Note: the PDK is modified. The flow below ran on ASAP7 with modified .lib files, in which the cells' delays, pin capacitances and power were randomly rescaled. The results are therefore not those of the original ASAP7. The other PDK files (.lef, .gds, wire RC) are unchanged.

--- src/rtl/gfx256_pkg.sv ---
// Shared types and constants for the 256-bit wide line reader.
// Holds the FSM state encoding, the beat count and Wishbone CTI codes.
package gfx256_pkg;

  typedef enum logic [2:0] {
    IDLE,
    HIT,
    FETCH,
    DONE,
    WAITLOW
  } state_e;

  localparam int BEATS = 8;

  localparam logic [2:0] CTI_INCR = 3'b010;
  localparam logic [2:0] CTI_EOB  = 3'b111;

endpackage

--- src/rtl/gfx256_wide_reader.sv ---
// Reads a 256-bit line over a 32-bit Wishbone burst.
// A one-line buffer short-circuits repeated full-line reads.
module gfx256_wide_reader
  import gfx256_pkg::*;
#(
  parameter bit CACHE_EN = 1'b1
) (
  input  logic         clk_i,
  input  logic         rst_i,
  input  logic         req_i,
  input  logic [31:0]  sel_i,
  input  logic [31:0]  adr_i,
  output logic [255:0] dat_o,
  output logic         ack_o,
  output logic         err_o,
  input  logic         inv_i,
  output logic         m_cyc_o,
  output logic         m_stb_o,
  output logic         m_we_o,
  output logic [2:0]   m_cti_o,
  output logic [3:0]   m_sel_o,
  output logic [31:0]  m_adr_o,
  input  logic [31:0]  m_dat_i,
  input  logic         m_ack_i,
  input  logic         m_err_i
);

  state_e         state_q, state_d;
  logic [26:0]    adr_q, adr_d;
  logic [31:0]    sel_q, sel_d;
  logic [2:0]     beat_q, beat_d;
  logic [255:0]   dat_q, dat_d;
  logic           valid_q, valid_d;
  logic           err_q, err_d;
  logic           hit;
  logic           last;
  logic [31:0]    lane;

  // Buffered line matches the incoming request.
  assign hit  = CACHE_EN && valid_q
                && (adr_q == adr_i[31:5]);
  assign last = (beat_q == 3'(BEATS - 1));
  assign lane = (sel_q[{beat_q, 2'b00} +: 4] != 4'h0)
                ? m_dat_i : 32'h0;

  // State register.
  always_ff @(posedge clk_i or posedge rst_i) begin
    if (rst_i) state_q <= IDLE;
    else       state_q <= state_d;
  end

  // Next-state logic.
  always_comb begin
    state_d = state_q;
    unique case (state_q)
      IDLE:    if (req_i) state_d = hit ? HIT : FETCH;
      HIT:     state_d = WAITLOW;
      FETCH: begin
        if (m_err_i)              state_d = DONE;
        else if (m_ack_i && last) state_d = DONE;
      end
      DONE:    state_d = WAITLOW;
      WAITLOW: if (!req_i) state_d = IDLE;
      default: state_d = IDLE;
    endcase
  end

  // Outputs decoded from state and datapath registers.
  always_comb begin
    ack_o   = (state_q == HIT) || (state_q == DONE);
    err_o   = (state_q == DONE) && err_q;
    m_cyc_o = (state_q == FETCH);
    m_stb_o = (state_q == FETCH);
    m_we_o  = 1'b0;
    m_cti_o = 3'b000;
    m_sel_o = 4'h0;
    m_adr_o = 32'h0;
    if (state_q == FETCH) begin
      m_cti_o = last ? CTI_EOB : CTI_INCR;
      m_sel_o = sel_q[{beat_q, 2'b00} +: 4];
      m_adr_o = {adr_q, beat_q, 2'b00};
    end
    dat_o = dat_q;
  end

  // Request latch, beat counter, line fill and valid tracking.
  always_comb begin
    adr_d   = adr_q;
    sel_d   = sel_q;
    beat_d  = beat_q;
    dat_d   = dat_q;
    valid_d = valid_q;
    err_d   = err_q;
    unique case (state_q)
      IDLE: begin
        if (req_i) begin
          adr_d  = adr_i[31:5];
          sel_d  = sel_i;
          beat_d = 3'd0;
          err_d  = 1'b0;
          // A miss overwrites the buffer, so it is no longer trustworthy.
          if (!hit) valid_d = 1'b0;
        end
      end
      FETCH: begin
        if (m_err_i) begin
          for (int i = 0; i < BEATS; i++) begin
            if (i >= int'(beat_q)) dat_d[i*32 +: 32] = 32'h0;
          end
          err_d   = 1'b1;
          valid_d = 1'b0;
          beat_d  = 3'd0;
        end else if (m_ack_i) begin
          dat_d[{beat_q, 5'b00000} +: 32] = lane;
          beat_d = beat_q + 3'd1;
          if (last) valid_d = &sel_q;
        end
      end
      default: ;
    endcase
    if (inv_i) valid_d = 1'b0;
  end

  // Datapath registers.
  always_ff @(posedge clk_i or posedge rst_i) begin
    if (rst_i) begin
      adr_q   <= '0;
      sel_q   <= '0;
      beat_q  <= '0;
      dat_q   <= '0;
      valid_q <= 1'b0;
      err_q   <= 1'b0;
    end else begin
      adr_q   <= adr_d;
      sel_q   <= sel_d;
      beat_q  <= beat_d;
      dat_q   <= dat_d;
      valid_q <= valid_d;
      err_q   <= err_d;
    end
  end

endmodule

--- config.mk ---
export PLATFORM = asap7
export DESIGN_NAME = gfx256_wide_reader
export DESIGN_NICKNAME = d
export VERILOG_FILES = /design/src/rtl/gfx256_pkg.sv /design/src/rtl/gfx256_wide_reader.sv
export SDC_FILE = /design/constraint.sdc
export NUM_CORES = 1
export LEC_CHECK = 0
export BUFFER_PORTS_ARGS = -buffer_cell BUFx3_ASAP7_75t_R
export CAP_MARGIN = 20
export CORE_UTILIZATION = 50
export CORNER = TC
export CTS_CLUSTER_DIAMETER = 10
export CTS_CLUSTER_SIZE = 8
export DETAILED_ROUTE_END_ITERATION = 16
export GPL_TIMING_DRIVEN = 0
export PLACE_DENSITY = 0.72
export SLEW_MARGIN = 25
export SYNTH_ARGS = -nofsm -noshare
export SYNTH_HDL_FRONTEND = slang
export SYNTH_SLANG_ARGS = --single-unit
export TC_NLDM_LIB_FILES = /design/modified/asap7sc7p5t_AO_RVT_TT_nldm_211120.lib /design/modified/asap7sc7p5t_INVBUF_RVT_TT_nldm_220122.lib /design/modified/asap7sc7p5t_OA_RVT_TT_nldm_211120.lib /design/modified/asap7sc7p5t_SIMPLE_RVT_TT_nldm_211120.lib /design/modified/asap7sc7p5t_SEQ_RVT_TT_nldm_220123.lib
export TNS_END_PERCENT = 30
--- constraint.sdc ---
# times in ps, capacitances in fF
create_clock -name clk_i -period 1300 [get_ports clk_i]
set_input_delay 260 -clock clk_i [delete_from_list [all_inputs] [get_ports clk_i]]
set_output_delay 260 -clock clk_i [all_outputs]
set_load 1 [all_outputs]
--- asap7_excerpts/config.mk ---
# Some lines of asap7/config.mk
# A value set with ?= is a default, which the design's own settings replace.
export DONT_USE_CELLS          = *x1p*_ASAP7* *xp*_ASAP7*
export DONT_USE_CELLS          += SDF* ICG*
export IO_PLACER_H             ?= M4
export IO_PLACER_V             ?= M5
export MIN_ROUTING_LAYER       ?= M2
export MIN_CLK_ROUTING_LAYER   ?= M4
export MAX_ROUTING_LAYER       ?= M7
--- asap7_excerpts/tech.lef ---
# Some lines of asap7/lef/asap7_tech_1x_201209.lef
LAYER M1
  TYPE ROUTING ;
  DIRECTION VERTICAL ;
  PITCH 0.036 ;
  WIDTH 0.018 ;
END M1
LAYER M2
  TYPE ROUTING ;
  DIRECTION HORIZONTAL ;
  WIDTH 0.018 ;
  PITCH 0.045 0.036 ;
END M2
LAYER M3
  TYPE ROUTING ;
  DIRECTION VERTICAL ;
  PITCH 0.036 ;
  WIDTH 0.018 ;
END M3
LAYER M4
  TYPE ROUTING ;
  DIRECTION HORIZONTAL ;
  PITCH 0.048 ;
  WIDTH 0.024 ;
END M4
LAYER M5
  TYPE ROUTING ;
  DIRECTION VERTICAL ;
  PITCH 0.048 ;
  WIDTH 0.024 ;
END M5
LAYER M6
  TYPE ROUTING ;
  DIRECTION HORIZONTAL ;
  PITCH 0.064 ;
  WIDTH 0.032 ;
END M6
LAYER M7
  TYPE ROUTING ;
  DIRECTION VERTICAL ;
  PITCH 0.064 ;
  WIDTH 0.032 ;
  TYPE ROUTING ;
  DIRECTION VERTICAL ;
END M7
# Some lines of asap7/lef/asap7sc7p5t_28_R_1x_220121a.lef
SITE asap7sc7p5t
  CLASS CORE ;
  SIZE 0.054 BY 0.270 ;
END asap7sc7p5t
--- asap7_excerpts/setRC.tcl ---
# Some lines of asap7/setRC.tcl
# kohm/um and fF/um, for estimates until the routed wires are extracted.
set_layer_rc -layer M2 -resistance 4.62311E-02 -capacitance 1.84542E-01
set_layer_rc -layer M3 -resistance 3.63251E-02 -capacitance 1.53955E-01
set_layer_rc -layer M4 -resistance 2.03083E-02 -capacitance 1.89434E-01
set_layer_rc -layer M5 -resistance 1.93005E-02 -capacitance 1.71593E-01
set_layer_rc -layer M6 -resistance 1.18619E-02 -capacitance 1.76146E-01
set_layer_rc -layer M7 -resistance 1.25311E-02 -capacitance 1.47030E-01
set_wire_rc -signal -resistance 3.23151E-02 -capacitance 1.73323E-01
set_wire_rc -clock -resistance 5.13971E-02 -capacitance 1.44549E-01
--- asap7_excerpts/modified/cells.lib ---
/* modified .lib: these are not the original PDK's values */
/* An excerpt, not the whole library; the values are the modified ones that the flow read. Cells:
   for some kinds of gate, the type with the most total area after synthesis of run 1. It also
   covers part of the worst setup path after synthesis of run 1. Delay tables are given for some
   arcs of that path, cut to the rows and columns near its slews and loads. Of an arc's conditions,
   only those that set its delay on the path are kept. The other tables are samples, cut to their
   first index points. All files have the units and conditions of the first. Everything else is left
   out. */
/* /design/modified/asap7sc7p5t_AO_RVT_TT_nldm_211120.lib (modified) */
library (asap7sc7p5t_AO_RVT_TT_nldm_211120) {
  delay_model : table_lookup;
  capacitive_load_unit (1,ff);
  leakage_power_unit : "1pW";
  time_unit : "1ps";
  voltage_unit : "1V";
  input_threshold_pct_fall : 50;
  input_threshold_pct_rise : 50;
  nom_voltage : 0.7;
  output_threshold_pct_fall : 50;
  output_threshold_pct_rise : 50;
  slew_lower_threshold_pct_fall : 10;
  slew_lower_threshold_pct_rise : 10;
  slew_upper_threshold_pct_fall : 90;
  slew_upper_threshold_pct_rise : 90;
  lu_table_template (delay_template_7x7_x1) {
    variable_1 : input_net_transition;
    variable_2 : total_output_net_capacitance;
  }
  power_lut_template (power_template_7x7_x1) {
    variable_1 : input_transition_time;
    variable_2 : total_output_net_capacitance;
  }
  cell (AO22x1_ASAP7_75t_R) {
    area : 0.13122;
    leakage_power () {
      value : 106.385;
    }
    pin (Y) {
      direction : output;
      function : "(A1 * A2) + (B1 * B2)";
      max_capacitance : 46.08;
      timing () {
        related_pin : "A2";
        timing_sense : positive_unate;
        timing_type : combinational;
        when : "(A1 * !B1 * B2)";
        cell_rise (delay_template_7x7_x1) {
          index_1 ("10, 20, 40");
          index_2 ("0.72, 1.44");
          values ( \
            "19.9635, 23.1194", \
            "22.8304, 25.9779", \
            "27.6676, 30.8599" \
          );
        }
      }
      internal_power () {
        related_pin : "B2";
        when : "(!A1 * !A2 * B1)";
        rise_power (power_template_7x7_x1) {
          index_1 ("5, 10, 20");
          index_2 ("0.72, 1.44, 2.88");
          values ( \
            "0.0622494, 0.0648006, 0.067215", \
            "0.060552, 0.0628428, 0.0653112", \
            "0.0576832, 0.0591911, 0.0614838" \
          );
        }
      }
    }
    pin (A1) {
      direction : input;
      capacitance : 0.279965;
    }
    pin (A2) {
      direction : input;
      capacitance : 0.306432;
    }
    pin (B1) {
      direction : input;
      capacitance : 0.297699;
    }
    pin (B2) {
      direction : input;
      capacitance : 0.317581;
    }
  }
}
/* /design/modified/asap7sc7p5t_INVBUF_RVT_TT_nldm_220122.lib (modified) */
library (asap7sc7p5t_INVBUF_RVT_TT_nldm_211120) {
  lu_table_template (delay_template_7x7_x1) {
    variable_1 : input_net_transition;
    variable_2 : total_output_net_capacitance;
  }
  power_lut_template (power_template_7x7_x1) {
    variable_1 : input_transition_time;
    variable_2 : total_output_net_capacitance;
  }
  cell (BUFx2_ASAP7_75t_R) {
    area : 0.0729;
    leakage_power () {
      value : 129.605;
    }
    pin (Y) {
      direction : output;
      function : "A";
      max_capacitance : 92.16;
      timing () {
        related_pin : "A";
        timing_sense : positive_unate;
        timing_type : combinational;
        cell_rise (delay_template_7x7_x1) {
          index_1 ("5, 10, 20, 40");
          index_2 ("1.44, 2.88, 5.76");
          values ( \
            "10.7976, 12.9117, 16.7211", \
            "11.9311, 14.0007, 17.88", \
            "13.9909, 16.0744, 19.8671", \
            "17.4063, 19.5552, 23.3874" \
          );
        }
        cell_fall (delay_template_7x7_x1) {
          index_1 ("5, 10");
          index_2 ("2.88, 5.76, 11.52");
          values ( \
            "13.5562, 16.8717, 22.969", \
            "14.6316, 17.9475, 24.0451" \
          );
        }
      }
      internal_power () {
        related_pin : "A";
        rise_power (power_template_7x7_x1) {
          index_1 ("5, 10");
          index_2 ("1.44, 2.88");
          values ( \
            "0.10949, 0.114726", \
            "0.107193, 0.111994" \
          );
        }
      }
    }
    pin (A) {
      direction : input;
      capacitance : 0.523593;
    }
  }
  cell (INVx1_ASAP7_75t_R) {
    area : 0.04374;
    leakage_power () {
      value : 50.6472;
    }
    pin (Y) {
      direction : output;
      function : "!A";
      max_capacitance : 46.08;
      timing () {
        related_pin : "A";
        timing_sense : negative_unate;
        timing_type : combinational;
        cell_rise (delay_template_7x7_x1) {
          index_1 ("10, 20");
          index_2 ("2.88, 5.76");
          values ( \
            "18.1785, 30.1749", \
            "22.2228, 34.0804" \
          );
        }
      }
    }
    pin (A) {
      direction : input;
      capacitance : 0.576533;
    }
  }
}
/* /design/modified/asap7sc7p5t_OA_RVT_TT_nldm_211120.lib (modified) */
library (asap7sc7p5t_OA_RVT_TT_nldm_211120) {
  lu_table_template (delay_template_7x7_x1) {
    variable_1 : input_net_transition;
    variable_2 : total_output_net_capacitance;
  }
  cell (OA21x2_ASAP7_75t_R) {
    area : 0.10206;
    leakage_power () {
      value : 168.931;
    }
    pin (Y) {
      direction : output;
      function : "(A1 * B) + (A2 * B)";
      max_capacitance : 92.16;
      timing () {
        related_pin : "A1";
        timing_sense : positive_unate;
        timing_type : combinational;
        cell_rise (delay_template_7x7_x1) {
          index_1 ("5, 10, 20");
          index_2 ("1.44, 2.88");
          values ( \
            "12.6209, 14.8276", \
            "13.531, 15.7361", \
            "15.5117, 17.6834" \
          );
        }
      }
    }
    pin (A1) {
      direction : input;
      capacitance : 0.599059;
    }
    pin (A2) {
      direction : input;
      capacitance : 0.631682;
    }
    pin (B) {
      direction : input;
      capacitance : 0.618466;
    }
  }
}
/* /design/modified/asap7sc7p5t_SIMPLE_RVT_TT_nldm_211120.lib (modified) */
library (asap7sc7p5t_SIMPLE_RVT_TT_nldm_211120) {
  lu_table_template (delay_template_7x7_x1) {
    variable_1 : input_net_transition;
    variable_2 : total_output_net_capacitance;
  }
  cell (AND3x1_ASAP7_75t_R) {
    area : 0.08748;
    pin (Y) {
      direction : output;
      function : "(A * B * C)";
      max_capacitance : 46.08;
      timing () {
        related_pin : "C";
        timing_sense : positive_unate;
        timing_type : combinational;
        cell_rise (delay_template_7x7_x1) {
          index_1 ("10, 20, 40, 80");
          index_2 ("0.72, 1.44, 2.88, 5.76");
          values ( \
            "18.9418, 21.8608, 26.9005, 36.1156", \
            "20.3079, 23.2193, 28.2468, 37.457", \
            "22.5714, 25.5542, 30.6572, 39.912", \
            "26.0381, 29.0835, 34.2814, 43.7248" \
          );
        }
      }
    }
    pin (A) {
      direction : input;
      capacitance : 0.648731;
    }
    pin (B) {
      direction : input;
      capacitance : 0.608317;
    }
    pin (C) {
      direction : input;
      capacitance : 0.607519;
    }
  }
  cell (AND4x1_ASAP7_75t_R) {
    area : 0.10206;
    leakage_power () {
      value : 141.877;
    }
    pin (Y) {
      direction : output;
      function : "(A * B * C * D)";
      max_capacitance : 46.08;
      timing () {
        related_pin : "D";
        timing_sense : positive_unate;
        timing_type : combinational;
        cell_rise (delay_template_7x7_x1) {
          index_1 ("10, 20, 40");
          index_2 ("1.44, 2.88, 5.76");
          values ( \
            "27.0324, 32.4776, 42.0603", \
            "28.2427, 33.6842, 43.261", \
            "30.3142, 35.7747, 45.3731" \
          );
        }
      }
    }
    pin (A) {
      direction : input;
      capacitance : 0.654082;
    }
    pin (B) {
      direction : input;
      capacitance : 0.607773;
    }
    pin (C) {
      direction : input;
      capacitance : 0.604234;
    }
    pin (D) {
      direction : input;
      capacitance : 0.624557;
    }
  }
  cell (NAND2x1_ASAP7_75t_R) {
    area : 0.08748;
    leakage_power () {
      value : 83.9367;
    }
    pin (Y) {
      direction : output;
      function : "(!A) + (!B)";
      max_capacitance : 46.08;
      timing () {
        related_pin : "A";
        timing_sense : negative_unate;
        timing_type : combinational;
        cell_rise (delay_template_7x7_x1) {
          index_1 ("5, 10");
          index_2 ("0.72, 1.44, 2.88");
          values ( \
            "8.40545, 10.8065, 15.4895", \
            "9.79493, 12.2747, 16.9421" \
          );
        }
      }
    }
    pin (A) {
      direction : input;
      capacitance : 0.871361;
    }
    pin (B) {
      direction : input;
      capacitance : 0.871491;
    }
  }
  cell (NOR2x1_ASAP7_75t_R) {
    area : 0.08748;
    leakage_power () {
      value : 66.4709;
    }
    pin (Y) {
      direction : output;
      function : "(!A * !B)";
      max_capacitance : 46.08;
      timing () {
        related_pin : "A";
        timing_sense : negative_unate;
        timing_type : combinational;
        cell_rise (delay_template_7x7_x1) {
          index_1 ("5, 10");
          index_2 ("0.72, 1.44");
          values ( \
            "7.12204, 9.27502", \
            "8.27587, 10.4459" \
          );
        }
      }
    }
    pin (A) {
      direction : input;
      capacitance : 1.0314;
    }
    pin (B) {
      direction : input;
      capacitance : 1.0477;
    }
  }
  cell (OR2x2_ASAP7_75t_R) {
    area : 0.08748;
    leakage_power () {
      value : 172.714;
    }
    pin (Y) {
      direction : output;
      function : "(A) + (B)";
      max_capacitance : 92.16;
      timing () {
        related_pin : "A";
        timing_sense : positive_unate;
        timing_type : combinational;
        cell_rise (delay_template_7x7_x1) {
          index_1 ("5, 10");
          index_2 ("1.44, 2.88");
          values ( \
            "15.3259, 18.1204", \
            "16.7872, 19.595" \
          );
        }
      }
    }
    pin (A) {
      direction : input;
      capacitance : 0.435777;
    }
    pin (B) {
      direction : input;
      capacitance : 0.447857;
    }
  }
  cell (TIEHIx1_ASAP7_75t_R) {
    area : 0.04374;
    leakage_power () {
      value : 1.19249;
    }
    pin (H) {
      direction : output;
      function : "1";
    }
  }
  cell (XOR2x2_ASAP7_75t_R) {
    area : 0.16038;
    leakage_power () {
      value : 351.764;
    }
    pin (Y) {
      direction : output;
      function : "(A * !B) + (!A * B)";
      max_capacitance : 92.16;
      timing () {
        related_pin : "A";
        timing_sense : positive_unate;
        timing_type : combinational;
        when : "!B";
        cell_rise (delay_template_7x7_x1) {
          index_1 ("5, 10");
          index_2 ("1.44, 2.88, 5.76");
          values ( \
            "15.2302, 17.8132, 22.24", \
            "16.0278, 18.609, 23.0357" \
          );
        }
      }
    }
    pin (A) {
      direction : input;
      capacitance : 0.810337;
    }
    pin (B) {
      direction : input;
      capacitance : 0.855387;
    }
  }
}
/* /design/modified/asap7sc7p5t_SEQ_RVT_TT_nldm_220123.lib (modified) */
library (asap7sc7p5t_SEQ_RVT_TT_nldm_220123) {
  lu_table_template (delay_template_7x7) {
    variable_1 : input_net_transition;
    variable_2 : total_output_net_capacitance;
  }
  power_lut_template (passive_power_template_7x1) {
    variable_1 : input_transition_time;
  }
  cell (DFFASRHQNx1_ASAP7_75t_R) {
    area : 0.37908;
    leakage_power () {
      value : 277.013;
    }
    pin (QN) {
      direction : output;
      function : "IQN";
      max_capacitance : 46.08;
      timing () {
        related_pin : "CLK";
        timing_sense : non_unate;
        timing_type : rising_edge;
        cell_rise (delay_template_7x7) {
          index_1 ("5, 10");
          index_2 ("0.72, 1.44");
          values ( \
            "56.9275, 62.6846", \
            "58.8419, 64.5971" \
          );
        }
      }
    }
    pin (CLK) {
      direction : input;
      capacitance : 0.462899;
      internal_power () {
        when : "(!D * !RESETN * !SETN * !QN)";
        rise_power (passive_power_template_7x1) {
          index_1 ("5, 10, 20");
          values ( \
            "0.152198, 0.150542, 0.14776" \
          );
        }
      }
    }
    pin (D) {
      direction : input;
      capacitance : 0.561679;
    }
    pin (RESETN) {
      direction : input;
      capacitance : 0.73979;
    }
    pin (SETN) {
      direction : input;
      capacitance : 1.07945;
    }
    ff (IQN,IQNN) {
      clear : "!SETN";
      clocked_on : "CLK";
      next_state : "!D";
      preset : "!RESETN";
    }
  }
}
(results with the modified .lib)
The excerpt's cells in the synthesized netlist of run 1
- cells by type (library cell ; number ; area (µm²)):
    DFFASRHQNx1 ; 323 ; 122.443
    BUFx2 ; 305 ; 22.234
    AO22x1 ; 130 ; 17.059
    INVx1 ; 281 ; 12.291
    NOR2x1 ; 132 ; 11.547
    OA21x2 ; 65 ; 6.634
    NAND2x1 ; 69 ; 6.036
    XOR2x2 ; 15 ; 2.406
    OR2x2 ; 17 ; 1.487
    AND4x1 ; 13 ; 1.327
    AND3x1 ; 15 ; 1.312
    TIEHIx1 ; 1 ; 0.044
    other types (26) ; 252 ; 28.023
    all cells ; 1618 ; 232.843

Worst setup path after synthesis of run 1, arc by arc
No wires, ideal clock.
- kind: input-to-reg
- arrival at the input port: 260.0 ps
- arc by arc (library cell ; arc ; edge in and out ; input slew (ps) ; load (fF) ; arc delay (ps) ; output arrival (ps)):
    BUFx2 ; A -> Y ; fall -> fall ; 0.0 ; 5.73 ; 15.8 ; 275.8
    INVx1 ; A -> Y ; fall -> rise ; 14.8 ; 3.16 ; 21.3 ; 297.0
    AND3x1 ; B -> Y ; rise -> rise ; 32.2 ; 2.54 ; 29.2 ; 326.3
    AND3x1 ; C -> Y ; rise -> rise ; 22.2 ; 2.28 ; 26.4 ; 352.7
    AND4x1 ; D -> Y ; rise -> rise ; 20.2 ; 2.18 ; 31.1 ; 383.7
    BUFx2 ; A -> Y ; rise -> rise ; 21.1 ; 3.03 ; 16.5 ; 400.2
    AO22x1 ; A2 -> Y ; rise -> rise ; 11.0 ; 0.52 ; 19.4 ; 419.6
    BUFx2 ; A -> Y ; rise -> rise ; 9.6 ; 0.56 ; 10.6 ; 430.2
- arrival: 430.2 ps
- required time: 1279.9 ps
- path slack: 849.8 ps

(results with the modified .lib)
==> flow_summary_export.csv, run 1 <==
group,metric,value,unit
floorplan,rows,79,
clocking,clock_latency,57,ps
finish,final_cell_mix,"393 x BUFx3, 323 x DFFASRHQNx1, 323 x TIEHIx1, 305 x BUFx2, 280 x INVx1",
setup_path,critPathKind,"register to output port",
setup_path,critPathArrivalTime,282,ps
sta,setup-violations-final,0,
global_route,grt.overflow.total,0,
finish,final_common_cell,"BUFx3",
sta,relSlewSlack,74.81,%
finish,area_growth,30.23,%
floorplan,die_h,23.58,µm
synthesis,synth_compound_area_share,17.85,%
finish,diodes,0,
setup_path,rr_worst_depth,9,
finish,fillers,2457,
power,p_leak,262.6,nW
global_route,gr-usage-all-layers,13.17,%
synthesis,synth_comb_area_leader,"compound AO/OA/AOI/OAI gates",
synthesis,synth_seq_cells,323,
place,dp_hpwl,4.542,mm
global_route,grt_max_degree,45,
sta,rsz0062_at_grt,"false",
finish,drive_gt1_share,39.81,%
routing,ant_nets,0,
clocking,cts_root_buf,"BUFx8",
setup_path,cp_max_fo,10,
place,gp_congestion,0.5697,
run_status,status,"completed",
synthesis,ys_seq_area_share,52.59,%
sta,hold_slack,64.87,ps
hold_path,hp-class,"register to register",
place,place_area,288.6,µm²
synthesis,synth-xor-area-share,1.033,%
routing,dr.pass1.iters,5,
place,io_buffers,391,
synthesis,synth_top_area_cell,"DFFASRHQNx1",
floorplan,coreArea,459.6,µm²
clocking,cts_tree,"built",
finish,final_cell_area,303.2,µm²
synthesis,syn_inst,1618,
floorplan,dieArea,556.0,µm²
clocking,clock_path_buffers,3,
clocking,ctsResizeCount,0,
routing,drtIter0Drc,264,
global_route,grt_pass1_wl,9.216,mm
routing,vias,17225,
clocking,clkTransAtPathRegs,6,ps
clocking,cts_hold_buf,0,
clocking,cts.sinks,323,
routing,totalWireLength,6.135,mm
synthesis,synthAdderAreaFrac,0,%
setup_path,end_kind,"output port",
routing,wl_per_cell,2.409,µm
synthesis,ys_warn_count,1,
power,power.density,2706,nW/µm²
synthesis,synth.distinct_cells,38,
global_route,grt_pass1_vias,15756,
finish,final_net_count,2491,
sta,period_minus_slack,542.1,ps
floorplan,initial_core_util,50.66,%
setup_path,critPathLaunchType,"register",
sta,skew,6.324,ps
sta,totalNegativeSetupSlack,0,ps
synthesis,synth_top_area_share,52.59,%
sta,slew_viol_final,0,
clocking,postCtsSetupBuffers,0,
setup_path,required,1040,ps
sta,period_share,41.70,%
clocking,cts_buffers,46,
floorplan,ioPinCount,402,
finish,final-seq-area,122.4,µm²
clocking,h-tree-depth,2,
hold_path,whs_path_depth,1,
floorplan,die_x,23.58,µm
synthesis,synth_area,232.8,µm²
sta,worst_pin_slew,80.60,ps
synthesis,synth.area.top_cells,"DFFASRHQNx1 53%, BUFx2 9.5%, AO22x1 7.3%",
sta,fmax,1845,MHz
finish,multi_input_area,69.91,µm²
power,irDropWorstVdd,0.001409,V
routing,vias_per_cell,6.763,
synthesis,yosys.area_share.simple,11.14,%
synthesis,syn-mean-instance-area,0.1439,µm²
run,max_cap_viol_count,0,
routing,remaining_drc_errors,0,
sta,hold_viol,0,
==> per-layer routing <==
layer / part of all wire (%) / wire length [µm] / global-route usage (%) / up-vias
M7: 0 / 0 / 0 / -
M4: 14 / 867 / 5.477 / 267
M1: - / - / - / 6097
M2: 35 / 2152 / 31.07 / 9477
M5: 3.7 / 230 / 2.960 / 0
M6: 0 / 0 / 0 / 0
M3: 47 / 2884 / 25.67 / 1384
==> worst paths after layout <==
kind                          endpoint  slack [ps]       start
setup / recovery           m_adr_o[27]         758  state_q[1]
hold reg to reg              sel_q[16]          65   sel_q[16]
min in group asynchronous    dat_o[82]         207       rst_i
setup reg to reg             dat_o[63]         957  state_q[1]
max in group asynchronous    sel_q[23]         948       rst_i
hold / removal               sel_q[16]          65   sel_q[16]
==> final cells by class <==
class,instances,share of cell area (%)
clock inverter,1,0.07212
sequential,323,40.38
multi-input combinational,665,23.06
buffer,344,9.208
tap,158,1.519
inverter,284,4.130
timing repair buffer,399,12.16
clock buffer,47,4.770
tie,326,4.702
==> state kept, by name, indices dropped and copies added (netlist names) <==
register  flops
beat_q        3
dat_o       256
state_q       3
adr_q        27
sel_q        32
err_q         1
valid_q       1
==> cells in the mapped netlist <==
library cell	n
DFFASRHQNx1	323
BUFx2	305
INVx1	281
NOR2x1	132
AO22x1	130
AO21x1	104
NAND2x1	69
OA21x2	65
BUFx6f	36
AO22x2	31
OA211x2	18
OR2x2	17
AND3x1	15
XOR2x2	15
OR3x1	14
AND4x1	13
OR4x1	9
OR5x1	6
AND2x2	5
AOI21x1	5
AND5x1	3
OAI21x1	3
BUFx3	2
INVx2	2
OA22x2	2
AND5x2	1
AO32x1	1
AOI211x1	1
AOI221x1	1
AOI22x1	1
BUFx12f	1
INVx3	1
NAND2x2	1
NOR3x1	1
OA33x2	1
OAI22x1	1
TIEHIx1	1
TIELOx1	1
==> critical path, stage by stage (launching register included) <==
cell and delay [ps]:
DFFASRHQNx1 81, INVx2 31, NAND2x2 24, BUFx2 27, BUFx2 30, NOR2x1 13
BUFx3 13
==> cell families (layout without fill, tap and decap cells) <==
family	after synthesis	count (layout)
compound gates	364	364
xor+xnor	15	15
buf+inv	628	1075
flops	323	323
other cells	2	326
simple gates	286	286
==> report_power, final <==
part | leakage (nW) | switching, mW | internal [mW]
clock | 22.1 | 0.124 | 0.148
combinational | 194 | 0.194 | 0.144
sequential | 47.0 | 0.0438 | 0.166
total | 263 | 0.362 | 0.458
==> per-stage QoR <==
| stage | worst slack [ps] | util, % | power [mW] | std cells |
|---|---|---|---|---|
| after floorplan | 103.8 | - | 0.4387 | 1942 |
| after global placement | -166.3 | 62.19 | 0.5415 | 2491 |
| after detailed placement | 804.7 | 62.79 | 0.5461 | 2499 |
| after CTS | 756.4 | 65.98 | 0.8229 | 2547 |
| after global routing | 744.3 | 65.98 | 0.8566 | 2547 |
| final | 757.9 | 65.98 | 0.8204 | 2547 |
Note: power is estimated with default switching activity, not from simulation.
==> inputs of run 2 (changes only) <==
- ABC_AREA: not set -> 1
- clock period: 1300 -> 532 ps (I/O delays scaled with it)
(results with the modified .lib)
==> flow_summary_export.csv, run 2 <==
group,metric,value,unit
run_status,status,"completed",
place,io_buffers,393,
synthesis,async_flop_share,100.0,%
setup_path,cp_max_fo,10,
power,power_frac_clock,28.6,%
setup_path,required,426,ps
clocking,clock_latency,57,ps
finish,final_common_cell,"BUFx3",
power,p_leak,251.6,nW
floorplan,die_x,23.76,µm
power,p_comb_share,50.6,%
synthesis,synth_area,236.6,µm²
power,seqPwrFrac,20.9,%
setup_path,cpLargestDelayFamily,"flip-flops",
floorplan,ioPinCount,402,
clocking,cts_buffers,46,
clocking,postCtsSetupBuffers,0,
finish,final_cells,2588,
place,dp_hpwl,4.581,mm
sta,fmax,2652,MHz
routing,remaining_drc_errors,0,
finish,diodes,0,
setup_path,crit_chain,"INVx2, BUFx2, AO21x1, AOI21x1, AOI211x1, NOR3x1, BUFx3",
hold_path,hp-class,"primary input to async pin",
synthesis,ys_warn_count,1,
synthesis,synth_top_area_share,51.74,%
setup_path,critPathLaunchType,"register",
finish,largest_reg_flops,256,
routing,dr.pass1.iters,3,
floorplan,rows,80,
setup_path,crit_path_max_incr_delay,87,ps
sta,hold_slack,52.85,ps
floorplan,initial_core_util,50.47,%
sta,hold_viol,0,
sta,rsz0062_at_grt,"false",
clocking,cts_tree,"built",
synthesis,synth-xor-area-share,1.762,%
place,gp_congestion,0.5802,
synthesis,synth_top_area_cell,"DFFASRHQNx1",
clocking,ctsResizeCount,0,
sta,period_minus_slack,377.0,ps
synthesis,synth_comb_area_leader,"compound AO/OA/AOI/OAI gates",
global_route,grt.overflow.total,0,
routing,vias,17225,
floorplan,coreArea,468.9,µm²
power,irDropWorstVdd,0.003782,V
power,netSwitchingPower,1.198,mW
power,power.density,7630,nW/µm²
sta,totalNegativeSetupSlack,0,ps
clocking,cts_hold_buf,0,
sta,relSlewSlack,39.87,%
finish,final_cell_area,306.0,µm²
setup_path,cp_num_buf_inv,3,
synthesis,ys_seq_area_share,51.74,%
synthesis,synth.area.top_cells,"DFFASRHQNx1 52%, OAI21x1 15%, NAND2x1 10%",
finish,final_cell_mix,"396 x BUFx3, 323 x DFFASRHQNx1, 323 x TIEHIx1, 302 x INVx1, 297 x OAI21x1",
setup_path,end_kind,"output port",
routing,ant_nets,0,
routing,totalWireLength,6.170,mm
global_route,grt_pass1_wl,9.162,mm
sta,period_share,70.87,%
global_route,use_m4,5.122,%
clocking,cts_root_buf,"BUFx8",
finish,drive_gt1_share,27.43,%
global_route,busiest_layer,"M2",
clocking,clock_path_buffers,3,
routing,drtIter0Drc,353,
run,max_cap_viol_count,0,
clocking,h-tree-depth,2,
setup_path,critPathSlowestCell,"DFFASRHQNx1",
sta,setup-violations-final,0,
global_route,m2_usage,30.14,%
global_route,grt_pass1_vias,15797,
synthesis,yosys.area_share.simple,16.87,%
sta,skew,6.627,ps
sta,worst_pin_slew,192.4,ps
place,place_area,291.3,µm²
routing,vias_per_cell,6.656,
sta,slew_viol_final,0,
global_route,gr-usage-all-layers,13.11,%
setup_path,critPathArrivalTime,271,ps
synthesis,synth_seq_cells,323,
synthesis,synth_compound_area_share,18.48,%
synthesis,syn_inst,1660,
place,dp_cells,2540,
clocking,clkTransAtPathRegs,6,ps
clocking,cts.sinks,323,
synthesis,syn-mean-instance-area,0.1426,µm²
synthesis,synthAdderAreaFrac,0,%
floorplan,dieArea,564.3,µm²
routing,wl_per_cell,2.384,µm
synthesis,synthFlopType,"DFFASRHQNx1",
global_route,grt_max_degree,91,
global_route,grtUsagem3,25.58,%
floorplan,die_h,23.76,µm
power,p_int,1.136,mW
synthesis,yosysMostFrequentCell,"DFFASRHQNx1",
setup_path,critPathKind,"register to output port",
power,sw_frac_of_total,51.32,%
finish,area_growth,29.31,%
synthesis,ys_top_cells_by_count,"323 x DFFASRHQNx1, 303 x INVx1, 297 x OAI21x1, 275 x NAND2x1, 152 x BUFx2",
synthesis,synth.distinct_cells,30,
finish,final_net_count,2530,
==> run 2: changes by cell type after synthesis, moves of 32 or more <==
| cell | previous run | this run |
|---|---|---|
| BUFx6f | 36 | 0 |
| BUFx2 | 305 | 152 |
| NAND2x1 | 69 | 275 |
| NOR2x1 | 132 | 90 |
| OAI21x1 | 3 | 297 |
| OA21x2 | 65 | 18 |
| AO22x1 | 130 | 0 |
| AO21x1 | 104 | 72 |
==> run 2: path summary, 6_finish.rpt <==
path | end | cells past startpoint | from | slack [ps]
setup / recovery | m_sel_o[1] | 7 | beat_q[1] | 155
hold / removal | adr_q[19] | 2 | rst_i | 53
setup reg to reg | dat_o[204] | 8 | beat_q[1] | 218
hold reg to reg | valid_q | 1 | valid_q | 58
max in group asynchronous | dat_o[114] | 4 | rst_i | 323
min in group clk_i | valid_q | 3 | inv_i | 57
==> run 2: metal layers <==
| metal | wire length (µm) | share of wire [%] |
|---|---|---|
| M7 | 14 | 0.23 |
| M6 | 0 | 0 |
| M5 | 294 | 4.8 |
| M4 | 813 | 13 |
| M3 | 2907 | 47 |
| M2 | 2140 | 35 |
==> run 2: through the flow <==
| stage | utilization [%] | total power, mW | worst slack (ps) |
|---|---|---|---|
| after detailed placement | 62.13 | 1.669 | 213.0 |
| after CTS | 65.26 | 2.345 | 152.7 |
| after global routing | 65.26 | 2.438 | 143.1 |
| final | 65.26 | 2.335 | 155.0 |
| after floorplan | - | 1.369 | 125.1 |
| after global placement | 61.83 | 1.655 | 5.090 |
==> run 2: cells by family after synthesis <==
kind of cell	after synthesis
AO/OA/AOI/OAI	393
XOR/XNOR	26
buffers and inverters	468
flip-flops	323
other	2
AND/OR/NAND/NOR	448
==> run 2: area by class of cell <==
cell class                 instances  area [µm²]
tap                              160       4.666
multi-input combinational        867       87.82
sequential                       323       122.4
tie                              326       14.26
inverter                         306       13.71
timing repair buffer             396       35.69
clock inverter                     1      0.2187
buffer                           162       12.74
fill                            2561       162.9
clock buffer                      47       14.46
==> run 2: power by group through the flow <==
| stage | registers (mW) | clock network (mW) | logic, mW |
|---|---|---|---|
| finish | 0.487 | 0.667 | 1.18 |
| global route | 0.495 | 0.698 | 1.25 |
| CTS | 0.487 | 0.673 | 1.19 |
| detailed placement | 0.487 | 0 | 1.18 |
| global placement | 0.487 | 0 | 1.17 |
| floorplan | 0.477 | 0 | 0.893 |
==> inputs of run 3 (changes only) <==
- ABC_AREA: 1 -> 0
- PLACE_DENSITY: 0.72 -> 0.75
- clock period: 532 -> 310 ps (I/O delays scaled with it)
(results with the modified .lib)
==> flow_summary_export.csv, run 3 (synthesis gave the netlist of run 1 again) <==
group,metric,value,unit
run_status,status,"completed",
floorplan,die_h,23.58,µm
routing,wl_per_cell,2.392,µm
routing,totalWireLength,6.108,mm
power,seqPwrFrac,24.9,%
floorplan,coreArea,459.6,µm²
sta,setup_slack,6.835,ps
place,io_buffers,391,
sta,relSlewSlack,46.30,%
finish,fin_util,66.22,%
sta,rsz0062_at_grt,"false",
floorplan,rows,79,
sta,slew_viol_final,0,
clocking,cts_buffers,46,
power,power_frac_clock,33.8,%
finish,final_net_count,2496,
place,place_area,287.8,µm²
finish,drive_gt1_share,40.15,%
sta,worst_pin_slew,171.9,ps
hold_path,hp-class,"primary input to async pin",
sta,period_share,97.80,%
routing,remaining_drc_errors,0,
global_route,gr-usage-all-layers,13.03,%
power,p_leak,264.1,nW
setup_path,critPathKind,"register to output port",
finish,final_cell_mix,"401 x BUFx3, 323 x DFFASRHQNx1, 323 x TIEHIx1, 303 x BUFx2, 280 x INVx1",
routing,dr.pass1.iters,4,
sta,fmax,3299,MHz
clocking,clkTransAtPathRegs,6,ps
clocking,clock_latency,57,ps
setup_path,required,248,ps
sta,hold_slack,11.22,ps
place,dpl_worst_slack,-25.38,ps
global_route,grt_pass1_wl,9.094,mm
global_route,grt.overflow.total,0,
power,p_comb_share,41.3,%
setup_path,critPathLaunchType,"register",
routing,drtIter0Drc,408,
power,sw_frac_of_total,44.13,%
setup_path,crit_path_start,"state_q[2]",
finish,largest_reg_flops,256,
setup_path,timing.rr.start,"beat_q[0]",
finish,diodes,0,
routing,ant_nets,0,
power,irDropWorstVdd,0.006708,V
sta,hold_viol,0,
setup_path,end_kind,"output port",
run,max_cap_viol_count,0,
clocking,h-tree-depth,2,
routing,vias,17161,
finish,final_common_cell,"BUFx3",
floorplan,initial_core_util,50.66,%
sta,period_minus_slack,303.2,ps
clocking,cts.sinks,323,
setup_path,critPathArrivalTime,241,ps
clocking,cts_tree,"built",
clocking,cts_root_buf,"BUFx8",
setup_path,cp_max_fo,10,
power,p_int,1.949,mW
finish,area_growth,30.71,%
sta,skew,5.930,ps
power,netSwitchingPower,1.540,mW
power,power.density,11460,nW/µm²
place,gp_congestion,0.5774,
finish,final_cell_area,304.3,µm²
global_route,grt_max_degree,82,
routing,vias_per_cell,6.719,
floorplan,die_x,23.58,µm
floorplan,dieArea,556.0,µm²
sta,setup-violations-final,0,
clocking,clock_path_buffers,3,
global_route,grt_pass1_vias,15599,
floorplan,ioPinCount,402,
place,dp_hpwl,4.501,mm
==> run 3: worst max-delay path, stage by stage, from the launching register on <==
cell         delay (ps)
DFFASRHQNx1          69
AND2x4               26
NAND2x2              16
BUFx3                22
BUFx4f               20
NOR2x1               10
BUFx3                12
==> run 3: per-layer routing <==
layer  wire (µm)  GRT usage [%]  share of wire (%)  up-vias
M7             0              0                  0        -
M6             0              0                  0        0
M5           255          3.586                4.2        0
M4           833          4.721                 14      289
M3          2958          26.22                 48     1393
M2          2062          29.80                 34     9370
M1             -              -                  -     6109
==> run 3: power groups by stage <==
stage	Sequential, mW	Combinational, mW	Clock, mW
floorplan	0.850	0.986	0
global placement	0.877	1.38	0
detailed placement	0.877	1.41	0
CTS	0.870	1.44	1.19
global route	0.884	1.52	1.23
finish	0.870	1.44	1.18
==> run 3: path summary, 6_finish.rpt <==
check | to | slack [ps] | depth (start not counted)
setup / recovery | m_adr_o[26] | 7 | 6
hold / removal | dat_o[171] | 11 | 3
setup reg to reg | dat_o[205] | 9 | 10
hold reg to reg | sel_q[19] | 65 | 1
max in group asynchronous | adr_q[7] | 142 | 5
min in group clk_i | sel_q[0] | 13 | 2
==> run 3: cell type report <==
type                    count  area (µm²)
clock inverters             2      0.7582
clock buffers              48       14.78
multi-input cells         665       70.03
flip-flops and latches    323       122.4
inverters                 284       12.66
fillers                  2367       155.2
plain buffers             344       28.02
repair buffers            404       36.79
tie cells                 326       14.26
well taps                 158       4.607
==> run 3: timing repair <==
action / 4_1_cts / 5_1_grt
endpoints found under the hold margin: 2 / 0
gates resized for setup: 4 / 6
setup endpoints to repair: 266 / 96
setup buffers: 7 / 1
hold buffers: 1 / 0
==> run 3: stage by stage <==
step	setup TNS [ps]	power, mW	cells
4_1_cts	0	3.492	2553
6_report	0	3.489	2554
3_3_place_gp	-19339	2.261	2491
2_1_floorplan	0	1.835	1942
5_1_grt	0	3.632	2554
3_5_place_dp	-1681	2.282	2495
